[config.mk]
export PLATFORM = ihp-sg13g2
export DESIGN_NAME = aw_arbiter_flat
export DESIGN_NICKNAME = d
export VERILOG_FILES = /design/src/rtl/axi_pkg.sv /design/src/rtl/aw_arbiter_if.sv /design/src/rtl/aw_arbiter.sv /design/src/flat_wrapper.sv
export SDC_FILE = /design/constraint.sdc
export NUM_CORES = 1
export LEC_CHECK = 0
export BUFFER_PORTS_ARGS = -buffer_cell sg13g2_buf_2
export CORE_AREA = 18 18 81 84
export DETAILED_ROUTE_END_ITERATION = 8
export DIE_AREA = 0 0 99 102
export SLEW_MARGIN = 20
export SYNTH_ARGS = -nofsm -noshare
export SYNTH_HDL_FRONTEND = slang
export SYNTH_SLANG_ARGS = --single-unit
[constraint.sdc]
create_clock -name ACLK -period 0.8 [get_ports ACLK]
set_clock_uncertainty 0.1 [all_clocks]
set_input_delay 0.12 -clock ACLK [delete_from_list [all_inputs] [get_ports ACLK]]
set_output_delay 0.12 -clock ACLK [all_outputs]
set_load 0.1 [all_outputs]
[src/rtl/axi_pkg.sv]
// Shared AXI write-arbitration types: one-hot grant encodings and write-channel FSM states.
// Pure types/constants; no latency or backpressure of its own.
package axi_pkg;

  localparam logic [1:0] GNT_NONE = 2'b00;
  localparam logic [1:0] GNT_M0   = 2'b01;
  localparam logic [1:0] GNT_M1   = 2'b10;

  typedef enum logic [1:0] {
    ST_IDLE,
    ST_ADDR,
    ST_DATA,
    ST_RESP
  } aw_state_t;

  // M1 wins by default; force_m0 hands the grant to a requesting M0.
  function automatic logic [1:0] arb_pick(input logic req_m0, input logic req_m1,
                                          input logic force_m0);
    logic [1:0] pick;
    pick = GNT_NONE;
    if (req_m0 && (force_m0 || !req_m1)) begin
      pick = GNT_M0;
    end else if (req_m1) begin
      pick = GNT_M1;
    end
    return pick;
  endfunction

endpackage

[src/rtl/aw_arbiter_if.sv]
// Request/handshake bundle between two AXI write masters, the selected slave and the arbiter.
// Pure wiring; the arbiter side uses the slave modport.
interface aw_arbiter_if;

  logic       AWVALID_M0;
  logic       AWVALID_M1;
  logic       AWREADY_S;
  logic       WVALID_G;
  logic       WREADY_S;
  logic       WLAST_G;
  logic       BVALID_S;
  logic       BREADY_G;
  logic [1:0] gnt;
  logic       aw_en;
  logic       w_en;
  logic       b_en;
  logic       busy;

  modport master (
    output AWVALID_M0, AWVALID_M1, AWREADY_S, WVALID_G, WREADY_S, WLAST_G,
           BVALID_S, BREADY_G,
    input  gnt, aw_en, w_en, b_en, busy
  );

  modport slave (
    input  AWVALID_M0, AWVALID_M1, AWREADY_S, WVALID_G, WREADY_S, WLAST_G,
           BVALID_S, BREADY_G,
    output gnt, aw_en, w_en, b_en, busy
  );

endinterface

[src/rtl/aw_arbiter.sv]
// Two-master AXI write arbiter, one write in flight: grant registered 1 cycle after request, held until B handshake.
// Phases stall on the AW/W/B handshakes; AW_ARB_STARVE_EN adds M0 starvation protection (STARVE_LIMIT losses).
module aw_arbiter
  import axi_pkg::*;
#(
  parameter int STARVE_LIMIT = 8
) (
  input  logic        ACLK,
  input  logic        ARESET,
  aw_arbiter_if.slave bus
);

  aw_state_t  state;
  aw_state_t  state_nxt;
  logic [1:0] gnt_q;
  logic [1:0] gnt_nxt;
  logic [1:0] winner;
  logic       req_any;
  logic       aw_hs;
  logic       w_done;
  logic       b_done;
  logic       force_m0;

  assign req_any = bus.AWVALID_M0 | bus.AWVALID_M1;
  // Only the granted master's AWVALID counts; the loser may toggle freely.
  assign aw_hs   = ((gnt_q[0] & bus.AWVALID_M0) | (gnt_q[1] & bus.AWVALID_M1)) & bus.AWREADY_S;
  assign w_done  = bus.WVALID_G & bus.WREADY_S & bus.WLAST_G;
  assign b_done  = bus.BVALID_S & bus.BREADY_G;

`ifdef AW_ARB_STARVE_EN
  localparam logic [3:0] LIMIT = 4'(STARVE_LIMIT);

  logic [3:0] starve_cnt;

  assign force_m0 = (starve_cnt == LIMIT);

  always_ff @(posedge ACLK) begin
    if (ARESET) begin
      starve_cnt <= '0;
    end else if (state == ST_IDLE && req_any) begin
      if (winner == GNT_M0) begin
        starve_cnt <= '0;
      end else if (bus.AWVALID_M0 && starve_cnt != LIMIT) begin
        starve_cnt <= starve_cnt + 4'd1;
      end
    end
  end
`else
  assign force_m0 = 1'b0;
`endif

  assign winner = arb_pick(bus.AWVALID_M0, bus.AWVALID_M1, force_m0);

  always_ff @(posedge ACLK) begin
    if (ARESET) begin
      state <= ST_IDLE;
      gnt_q <= GNT_NONE;
    end else begin
      state <= state_nxt;
      gnt_q <= gnt_nxt;
    end
  end

  always_comb begin
    state_nxt = state;
    gnt_nxt   = gnt_q;
    case (state)
      ST_IDLE: begin
        if (req_any) begin
          state_nxt = ST_ADDR;
          gnt_nxt   = winner;
        end
      end
      ST_ADDR: begin
        if (aw_hs) begin
          state_nxt = ST_DATA;
        end
      end
      ST_DATA: begin
        if (w_done) begin
          state_nxt = ST_RESP;
        end
      end
      ST_RESP: begin
        // Re-arbitration waits for the first IDLE cycle.
        if (b_done) begin
          state_nxt = ST_IDLE;
          gnt_nxt   = GNT_NONE;
        end
      end
      default: begin
        state_nxt = ST_IDLE;
        gnt_nxt   = GNT_NONE;
      end
    endcase
  end

  assign bus.gnt   = gnt_q;
  assign bus.aw_en = (state == ST_ADDR);
  assign bus.w_en  = (state == ST_DATA);
  assign bus.b_en  = (state == ST_RESP);
  assign bus.busy  = (state != ST_IDLE);

endmodule

[src/flat_wrapper.sv]
// flat-port wrapper written by rule: the top's interface ports become plain ports
module aw_arbiter_flat import axi_pkg::*;
#(
  parameter int STARVE_LIMIT = 8
)
  (ACLK, ARESET, bus_AWVALID_M0, bus_AWVALID_M1, bus_AWREADY_S, bus_WVALID_G, bus_WREADY_S, bus_WLAST_G, bus_BVALID_S, bus_BREADY_G, bus_gnt, bus_aw_en, bus_w_en, bus_b_en, bus_busy);
  aw_arbiter_if bus_i ();
  input  logic ACLK;
  input  logic ARESET;
  input wire logic [$bits(bus_i.AWVALID_M0)-1:0] bus_AWVALID_M0;
  input wire logic [$bits(bus_i.AWVALID_M1)-1:0] bus_AWVALID_M1;
  input wire logic [$bits(bus_i.AWREADY_S)-1:0] bus_AWREADY_S;
  input wire logic [$bits(bus_i.WVALID_G)-1:0] bus_WVALID_G;
  input wire logic [$bits(bus_i.WREADY_S)-1:0] bus_WREADY_S;
  input wire logic [$bits(bus_i.WLAST_G)-1:0] bus_WLAST_G;
  input wire logic [$bits(bus_i.BVALID_S)-1:0] bus_BVALID_S;
  input wire logic [$bits(bus_i.BREADY_G)-1:0] bus_BREADY_G;
  output wire logic [$bits(bus_i.gnt)-1:0] bus_gnt;
  output wire logic [$bits(bus_i.aw_en)-1:0] bus_aw_en;
  output wire logic [$bits(bus_i.w_en)-1:0] bus_w_en;
  output wire logic [$bits(bus_i.b_en)-1:0] bus_b_en;
  output wire logic [$bits(bus_i.busy)-1:0] bus_busy;
  assign bus_i.AWVALID_M0 = bus_AWVALID_M0;
  assign bus_i.AWVALID_M1 = bus_AWVALID_M1;
  assign bus_i.AWREADY_S = bus_AWREADY_S;
  assign bus_i.WVALID_G = bus_WVALID_G;
  assign bus_i.WREADY_S = bus_WREADY_S;
  assign bus_i.WLAST_G = bus_WLAST_G;
  assign bus_i.BVALID_S = bus_BVALID_S;
  assign bus_i.BREADY_G = bus_BREADY_G;
  assign bus_gnt = bus_i.gnt;
  assign bus_aw_en = bus_i.aw_en;
  assign bus_w_en = bus_i.w_en;
  assign bus_b_en = bus_i.b_en;
  assign bus_busy = bus_i.busy;
  aw_arbiter #(.STARVE_LIMIT(STARVE_LIMIT)) u_core (.ACLK(ACLK), .ARESET(ARESET), .bus(bus_i));
endmodule
Yosys cells after proc, flatten, opt, wreduce, memory -nomap -nowiden
Cells that the tools add are included.
- register bits: 4
- input port bits: 10
- equal/unequal tests: 7
- muxes and demuxes: 9
- bitwise logic cells: 8
- reduce and logical (&&, ||, !) cells: 7
- operators with widths (operator ; count):
    2-bit 2-to-1 mux ; 7
    2-bit by 1-bit inequality test with 1-bit output (second input constant) ; 4
    2-bit case mux with 4 select lines ; 1
    1-bit bitwise AND ; 6
    2-bit equality test (second input constant) ; 2
    2-bit case mux with 2 select lines ; 1
    4-bit AND reduction ; 1
    2-bit nonzero test ; 2
    3-bit AND reduction ; 1
    2-bit by 1-bit equality test with 1-bit output (second input constant) ; 1
    2-bit zero test ; 1
    1-bit OR ; 2
    1-bit logical AND ; 1
    1-bit zero test ; 1

Logic depth before layout (Yosys ltp)
Gate-level depths: netlist of the first run.
- depth after elaboration: 5
- gate-level depth with buffers: 4
- gate-level depth less buffers: 4

Worst setup path before layout of the first run
No wires, ideal clock.
- path type: reg-to-output
- start point: reg u_core.state[1]
- end point: out bus_w_en
- arrival time: 905 ps
- slack: -325 ps
- stages on the path, launching flop included: 3
- path buffers: 0
- cells stage by stage: dfrbpq_1 > inv_1 > nor2_1
- word-level cells in the longest chain between the ends: 1
- ends and longest elaborated chain (item ; line ; text):
    start: declaration ; aw_arbiter.sv:13 ; aw_state_t state;
    start signal: assignment ; aw_arbiter.sv:59 ; state <= state_nxt;
    2-bit equality test ; aw_arbiter.sv:100 ; assign bus.w_en = (state == ST_DATA);
    end: declaration ; flat_wrapper.sv:20 ; output wire logic [$bits(bus_i.w_en)-1:0] bus_w_en;
No other way between the ends.

Final worst setup path of the first run
- start point: reg u_core.state[1]
- end point: out bus_aw_en
- word-level cells in the longest chain between the ends: 1
- ends and longest elaborated chain (item ; line ; text):
    2-bit by 1-bit equality test with 1-bit output ; aw_arbiter.sv:99 ; assign bus.aw_en = (state == ST_ADDR);
    end: declaration ; flat_wrapper.sv:19 ; output wire logic [$bits(bus_i.aw_en)-1:0] bus_aw_en;
No other way between the ends.

==> impl_metrics.json, run 1 <==
{
  "cts_tree": "built",
  "synth_seq_area_share": 0.470,
  "hold_viol": 0,
  "synth_most_common_cell": "dfrbpq_1",
  "dieWidth_um": 99,
  "final.period_utilization": 1.05,
  "fmax_mhz": 1190,
  "synthSimpleGateAreaFrac": 0.304,
  "leakagePower_nw": 207,
  "drt_iter0_drc": 32,
  "drtPass1Iterations": 4,
  "insertion_delay_ns": 0.14,
  "io_pins": 16,
  "finalMaxSlewViolations": 0,
  "synth_largest_area_cell": "dfrbpq_1",
  "grt-ovfl-total": 0,
  "synth.distinct_cells": 16,
  "final_nets": 68,
  "synth_xor_area_frac": 0,
  "ys_ff_latch": 4,
  "end_kind": "output pin",
  "io_buffers": 15,
  "numCtsBuffers": 3,
  "layout_setup_ws_ns": -0.0433,
  "ctsRootBufferMaster": "buf_2",
  "cpMaxStageDelayCell": "dfrbpq_2",
  "irDropWorstVdd_uv": 4690,
  "whs_path_depth": 3,
  "violations": "setup timing",
  "worstPathArrival_ns": 0.62,
  "crit_required_ns": 0.58,
  "drc": 0,
  "die_area_um2": 10100,
  "grt_pass1_vias": 316,
  "critPathMaxStageDelay_ns": 0.21,
  "hold_class": "input port to flop",
  "htreeDepth": 1,
  "p_switching_mw": 0.172,
  "timing.setup.tns_ns": -0.143,
  "slew_headroom": 0.915,
  "synth_comb_area_leader": "simple AND/OR/NAND/NOR gates",
  "powerDensity_nw_per_um2": 780,
  "drive_gt1_frac": 0.571,
  "synth_cells": 29,
  "synth-main-ff-cell": "dfrbpq_1",
  "cts_hold_buf": 0,
  "grt_max_degree": 7,
  "syn_avg_cell_area_um2": 14.4,
  "switching_share": 0.282,
  "fin_crit_ns": 0.843,
  "clk_pin_slew_ns": 0.03,
  "dr_total_vias": 278,
  "fanout_violations": 0,
  "ctsLongestPathBuffers": 2,
  "numClockSinks": 4,
  "hpwl_um": 925,
  "n_tap_cell": 0,
  "drt-total-wl_mm": 1.21,
  "yosys-top-cells-area": "dfrbpq_1, a21oi_1, nand4_1",
  "run_status": "finished, violations left",
  "r2r_setup_slack_ns": -0.02,
  "grt_pass1_wl_mm": 1.90,
  "crit_chain": "buf_2 -> nor2b_2 -> buf_8",
  "rsz0062_at_grt": "true",
  "yosysTopAreaCellShare": 0.470,
  "tightest_slew_ns": 0.214,
  "setup_viol": 7,
  "area_delta_synth_final_pct": 87.4,
  "diodes": 0,
  "seq_power_share": 0.493,
  "start_kind": "flop",
  "gp_congestion": 0.495,
  "drtAntennaViolNets": 0,
  "ys_top_cells_by_count": "dfrbpq_1, a21oi_1, inv_1",
  "start_util": 0.104,
  "route.detailed.wl_per_inst_um": 21.7,
  "core_um2": 4010,
  "synth.yosys.warnings": 1,
  "r2r_cells": 4,
  "pre_cts_ws_ns": 0.0165,
  "synth-compound-area-share": 0.169,
  "combPwrFrac": 0.298,
  "synth_area_um2": 417,
  "die_h_um": 102,
  "grt_usage": 0.0185,
  "antenna_found_initial": 0,
  "pwr-share-clk": 0.209,
  "criticalPathCategory": "flop to output pin",
  "worstPathMaxFanout": 5,
  "power.internal_mw": 0.438,
  "via_per_inst": 4.96,
  "muxShareOfSynthArea": 0,
  "row_count": 17,
  "max_cap_violations": 0
}
[path summary, 6_finish.rpt]
check                                        from                end
worst min-delay path               bus_AWVALID_M1  u_core.bus.gnt[1]
worst max-delay path              u_core.state[1]          bus_aw_en
worst min register to register  u_core.bus.gnt[0]  u_core.bus.gnt[0]
worst max register to register    u_core.state[1]  u_core.bus.gnt[0]
[cell usage in the layout, fill, tap and decap left out, types with 2 or more instances in the layout]
master     n
o21ai_1    2
buf_1      3
inv_4      2
dfrbpq_2   4
nand4_1    2
buf_8      2
tiehi      4
buf_2     17
nor2_2     2
and2_1     2
buf_16     2
a21oi_1    3
[registers in the layout (all words and copies together) (netlist names)]
name / cells
u_core.bus.gnt: 2
u_core.state: 2
[layout make-up]
type,count,area [um^2]
clock buffers,3,27.2
fillers,297,3230
inverters,3,27.2
multi-input cells,21,209
flip-flops and latches,4,203
tie cells,4,29.0
repair buffers,21,287
[routing by layer]
layer | vias up | part of all wire | routed length [um] | GRT usage
Metal1 | 152 | - | - | -
Metal2 | 126 | 0.36 | 437 | 0.0287
Metal3 | 0 | 0.64 | 775 | 0.0431
Metal4 | 0 | 0 | 0 | 0
Metal5 | - | 0 | 0 | 0
[through the flow]
stage | std cells | hold WS [ns] | area, um^2 | power (mW) | utilization
floorplan | 32 | 0.128 | 459 | 0.402 | -
global placement | 47 | 0.189 | 660 | 0.452 | 0.165
detailed placement | 47 | 0.186 | 660 | 0.452 | 0.165
CTS | 56 | 0.0718 | 775 | 0.607 | 0.193
global route | 56 | 0.0849 | 782 | 0.640 | 0.195
finish | 56 | 0.0760 | 782 | 0.610 | 0.195
[critical path: cells and delay by family (launching register included)]
family | cells | cell delay (ns)
flops | 1 | 0.21
buf+inv | 2 | 0.20
simple gates | 1 | 0.06
[cells by family (layout without fill, tap and decap cells)]
group	after synthesis	after routing
other	1	4
AND/OR/NAND/NOR	14	14
flip-flops	4	4
buffers and inverters	3	27
AO/OA/AOI/OAI	7	7
[repair_timing]
item	4_1_cts	5_1_grt
setup endpoints to repair	4	8
pin swaps	3	3
setup buffers	6	0
gates resized for setup	6	3
gates cloned	0	0
[power groups by stage]
stage,clock network (mW),logic [mW],registers [mW]
2_1_floorplan,0,0.0737,0.328
3_3_place_gp,0,0.149,0.303
3_5_place_dp,0,0.148,0.304
4_1_cts,0.129,0.178,0.300
5_1_grt,0.145,0.193,0.302
6_report,0.128,0.182,0.301
Note: power is estimated with default switching activity, not from simulation.
==> run 2, diff against run 1 <==
--- a/config.mk
+++ b/config.mk
@@ -6,9 +6,14 @@
 export NUM_CORES = 1
 export LEC_CHECK = 0
 export BUFFER_PORTS_ARGS = -buffer_cell sg13g2_buf_2
+export CAP_MARGIN = 20
+export CELL_PAD_IN_SITES_DETAIL_PLACEMENT = 0
+export CELL_PAD_IN_SITES_GLOBAL_PLACEMENT = 1
 export CORE_AREA = 18 18 81 84
+export CTS_BUF_LIST = sg13g2_buf_8
 export DETAILED_ROUTE_END_ITERATION = 8
 export DIE_AREA = 0 0 99 102
+export PLACE_DENSITY_LB_ADDON = 0.1
 export SLEW_MARGIN = 20
 export SYNTH_ARGS = -nofsm -noshare
 export SYNTH_HDL_FRONTEND = slang
==> impl_metrics.json, run 2 (synthesized netlist as in run 1, its figures left out) <==
{
  "total_power_mw": 0.842,
  "row_count": 17,
  "powerDensity_nw_per_um2": 983,
  "hp-start": "bus_AWVALID_M1",
  "hold_viol": 0,
  "via_per_inst": 4.95,
  "dpl_cell_area_um2": 682,
  "drt_iter0_drc": 7,
  "fmax_mhz": 1200,
  "criticalPathCategory": "flop to output pin",
  "hpwl_mm": 1.01,
  "gp_congestion": 0.475,
  "grt_pass1_wl_mm": 1.89,
  "max_cap_violations": 0,
  "fin_crit_ns": 0.831,
  "tightest_slew_ns": 0.214,
  "critPathMaxStageDelay_ns": 0.22,
  "slew_headroom": 0.915,
  "route.detailed.wl_per_inst_um": 22.9,
  "crit_required_ns": 0.58,
  "grt-ovfl-total": 0,
  "layout_setup_ws_ns": -0.0306,
  "rsz0062_at_grt": "true",
  "placed_cells": 47,
  "run_status": "finished, violations left",
  "grt_usage": 0.0187,
  "final_area_um2": 856,
  "grt_pass1_vias": 319,
  "dr_wl_metal4_um": 0,
  "area_delta_synth_final_pct": 105,
  "htreeDepth": 1,
  "crit_start": "u_core.state[0]",
  "fin_cells": 55,
  "cts_tree": "built",
  "dr_total_vias": 272,
  "final.period_utilization": 1.04,
  "irDropWorstVdd_uv": 3080,
  "finalCoreUtilization": 0.214,
  "finalMaxSlewViolations": 0,
  "io_buffers": 15,
  "crit_chain": "nor2b_2 -> buf_16",
  "setup_viol": 2,
  "wl_metal3_um": 697,
  "p_switching_mw": 0.193,
  "final.hold.worst_slack_ns": 0.0867,
  "grt_max_degree": 8,
  "r2r-start": "u_core.state[0]",
  "pwr-share-clk": 0.411,
  "switching_share": 0.229,
  "n_tap_cell": 0,
  "dieWidth_um": 99,
  "fanout_violations": 0,
  "cpMaxStageDelayCell": "dfrbpq_2",
  "die_h_um": 102,
  "antenna_found_initial": 0,
  "leakagePower_nw": 203,
  "drt-total-wl_mm": 1.26,
  "numClockSinks": 4,
  "end_kind": "output pin",
  "diodes": 0,
  "drc": 0,
  "ctsRootBufferMaster": "buf_8",
  "violations": "setup timing",
  "core_um2": 4010,
  "drtPass1Iterations": 2,
  "worstPathArrival_ns": 0.61,
  "final_nets": 67,
  "power.internal_mw": 0.649,
  "final_cell_mix": "buf_2, buf_8, buf_1, dfrbpq_2, tiehi",
  "combPwrFrac": 0.230,
  "start_kind": "flop",
  "insertion_delay_ns": 0.12,
  "worstPathMaxFanout": 7,
  "numCtsBuffers": 3,
  "clk_pin_slew_ns": 0.02,
  "drtAntennaViolNets": 0,
  "seq_power_share": 0.360,
  "ctsLongestPathBuffers": 2,
  "die_area_um2": 10100,
  "cts_hold_buf": 0,
  "io_pins": 16,
  "routedLengthmetal2_um": 565,
  "drive_gt1_frac": 0.618,
  "final_common_cell": "buf_2",
  "hold_class": "input port to flop",
  "start_util": 0.104
}
run 2: changes by cell type in the layout (fill, tap and decap cells not counted):
cell	change
nand2b_2	+1
a21oi_1	-2
inv_2	+1
nand2b_1	-1
buf_2	-5
buf_1	+1
a21oi_2	+2
inv_4	-1
nor3_1	-1
buf_16	+1
nor3_2	+1
buf_8	+2
run 2: critical path, delay by kind of cell, from the launching register on:
kind	cells	cell delay [ns]
AND/OR/NAND/NOR	1	0.16
buffers and inverters	1	0.11
flip-flops	1	0.22
run 2: through the flow:
stage               setup slack [ns]  TNS [ns]
CTS                          -0.0407   -0.0944
global placement              0.0187         0
floorplan                    -0.0668    -0.151
finish                       -0.0306   -0.0473
detailed placement            0.0127         0
global route                 -0.0595    -0.248
run 2: final timing paths:
check | to | slack [ns] | cells after the start
max | bus_aw_en | -0.03 | 2
min | u_core.bus.gnt[1] | 0.09 | 3
max reg2reg | u_core.bus.gnt[0] | 0 | 4
min reg2reg | u_core.bus.gnt[0] | 0.20 | 2
run 2: repair_timing:
item	4_1_cts	5_1_grt
resized for setup	5	5
setup endpoints to repair	3	8
setup buffers	4	1
cloned	0	0
pin swaps	2	6
run 2: power groups by stage:
stage / combinational, mW / sequential, mW / clock [mW]
2_1_floorplan: 0.0737 / 0.328 / 0
3_3_place_gp: 0.163 / 0.304 / 0
3_5_place_dp: 0.160 / 0.305 / 0
4_1_cts: 0.187 / 0.303 / 0.354
5_1_grt: 0.204 / 0.305 / 0.365
6_report: 0.194 / 0.303 / 0.346
run 2: layout make-up:
class	count	area (um^2)
Clock buffer	3	70.8
Timing Repair Buffer	20	298
Tie cell	4	29.0
Inverter	3	23.6
Sequential cell	4	203
Multi-Input combinational cell	21	232
Fill cell	298	3150
run 2: layer usage:
layer,up-vias,GRT usage,part of all wire
Metal5,-,0,0
Metal4,0,0,0
Metal3,0,0.0342,0.55
Metal2,122,0.0409,0.45
Metal1,150,-,-
==> run 3, diff against run 2 <==
==> constraint.sdc (replaced) <==
create_clock -name ACLK -period 0.85 [get_ports ACLK]
set_clock_uncertainty 0.1 [all_clocks]
set_input_delay 0.1275 -clock ACLK [delete_from_list [all_inputs] [get_ports ACLK]]
set_output_delay 0.1275 -clock ACLK [all_outputs]
set_load 0.1 [all_outputs]
==> impl_metrics.json, run 3 (synthesized netlist as in run 1, its figures left out) <==
{
  "run_status": "finished, violations left",
  "violations": "setup timing",
  "grt_pass1_vias": 304,
  "finalCoreUtilization": 0.204,
  "hold_class": "input port to flop",
  "cts_tree": "built",
  "route.detailed.wl_per_inst_um": 22.4,
  "irDropWorstVdd_uv": 6400,
  "tightest_slew_ns": 0.215,
  "end_kind": "output pin",
  "crit_required_ns": 0.62,
  "dieWidth_um": 99,
  "combPwrFrac": 0.208,
  "clk_pin_slew_ns": 0.02,
  "grt_pass1_wl_mm": 1.89,
  "fin_cells": 57,
  "grt_max_degree": 8,
  "ctsRootBufferMaster": "buf_8",
  "drt_iter0_drc": 25,
  "n_tap_cell": 0,
  "grt_usage": 0.0193,
  "final_common_cell": "buf_2",
  "io_buffers": 15,
  "layout_setup_ws_ns": -0.0000594,
  "rsz0062_at_grt": "true",
  "start_kind": "flop",
  "antenna_found_initial": 0,
  "fanout_violations": 0,
  "final_nets": 68,
  "seq_power_share": 0.362,
  "drc": 0,
  "dr_total_vias": 267,
  "pwr-share-clk": 0.430,
  "drtPass1Iterations": 3,
  "numClockSinks": 4,
  "slew_headroom": 0.914,
  "max_cap_violations": 0,
  "switching_share": 0.235,
  "power.internal_mw": 0.599,
  "placed_cells": 48,
  "insertion_delay_ns": 0.12,
  "grt-ovfl-total": 0,
  "diodes": 0,
  "hpwl_mm": 1.02,
  "final_cell_mix": "buf_2, buf_8, buf_1, dfrbpq_2, tiehi",
  "finalMaxSlewViolations": 0,
  "drt-total-wl_mm": 1.28,
  "die_h_um": 102,
  "setup_viol": 1,
  "criticalPathCategory": "flop to output pin",
  "numCtsBuffers": 3,
  "worstPathArrival_ns": 0.62,
  "die_area_um2": 10100,
  "hold_viol": 0,
  "leakagePower_nw": 206,
  "htreeDepth": 1,
  "gp_congestion": 0.475,
  "worstPathMaxFanout": 4,
  "core_um2": 4010,
  "io_pins": 16,
  "area_delta_synth_final_pct": 96.1,
  "p_switching_mw": 0.184,
  "final.period_utilization": 1.00,
  "drive_gt1_frac": 0.579,
  "powerDensity_nw_per_um2": 957,
  "via_per_inst": 4.68,
  "drtAntennaViolNets": 0,
  "ctsLongestPathBuffers": 2,
  "start_util": 0.104,
  "fin_crit_ns": 0.850,
  "r2r_setup_slack_ns": 0.06,
  "fmax_mhz": 1180,
  "row_count": 17
}
==> run 3: metrics by stage <==
stage / hold WS (ns) / setup WS [ns] / total power [mW] / TNS [ns] / cell area [um^2]
after detailed placement: 0.197 / 0.0443 / 0.428 / 0 / 666
after global placement: 0.206 / 0.0330 / 0.430 / 0 / 666
after global routing: 0.110 / -0.0349 / 0.820 / -0.0681 / 818
after CTS: 0.102 / -0.00901 / 0.777 / -0.00901 / 767
final: 0.0973 / -0.0000594 / 0.783 / -0.0000594 / 818
after floorplan: 0.130 / -0.0207 / 0.378 / -0.0377 / 457
==> run 3: area by class of cell <==
class	count	area, um^2
Clock buffer	3	70.8
Clock inverter	1	5.44
Fill cell	292	3190
Inverter	3	23.6
Multi-Input combinational cell	21	223
Sequential cell	4	203
Tie cell	4	29.0
Timing Repair Buffer	21	263
==> run 3: path summary, 6_finish.rpt <==
path                            depth (start not counted)                end         startpoint
worst min register to register                          2  u_core.bus.gnt[0]  u_core.bus.gnt[0]
worst max register to register                          4  u_core.bus.gnt[0]    u_core.state[0]
worst max-delay path                                    3           bus_b_en    u_core.state[1]
worst min-delay path                                    3  u_core.bus.gnt[1]     bus_AWVALID_M1
==> run 3: metal layers <==
metal	GRT usage	vias to the layer above	wire length (um)
Metal5	0	-	0
Metal3	0.0346	2	660
Metal1	-	153	-
Metal4	0	0	7
Metal2	0.0433	112	606
==> run 3: what timing repair did <==
action,in CTS,in global routing
pin swaps,1,3
cloned,0,0
resized for setup,4,5
hold buffers,0,0
setup endpoints to repair,4,7
setup buffers,2,4
==> run 3: power groups by stage <==
stage               logic [mW]  clock network [mW]  registers (mW)
floorplan               0.0697                   0           0.308
global placement         0.144                   0           0.286
detailed placement       0.142                   0           0.286
CTS                      0.148               0.343           0.285
global route             0.173               0.362           0.285
finish                   0.163               0.336           0.283
==> run 3: worst max-delay path: stages, from the launching register on <==
cell and delay (ns):
dfrbpq_2 0.20, buf_2 0.09, and2_1 0.10, buf_8 0.11
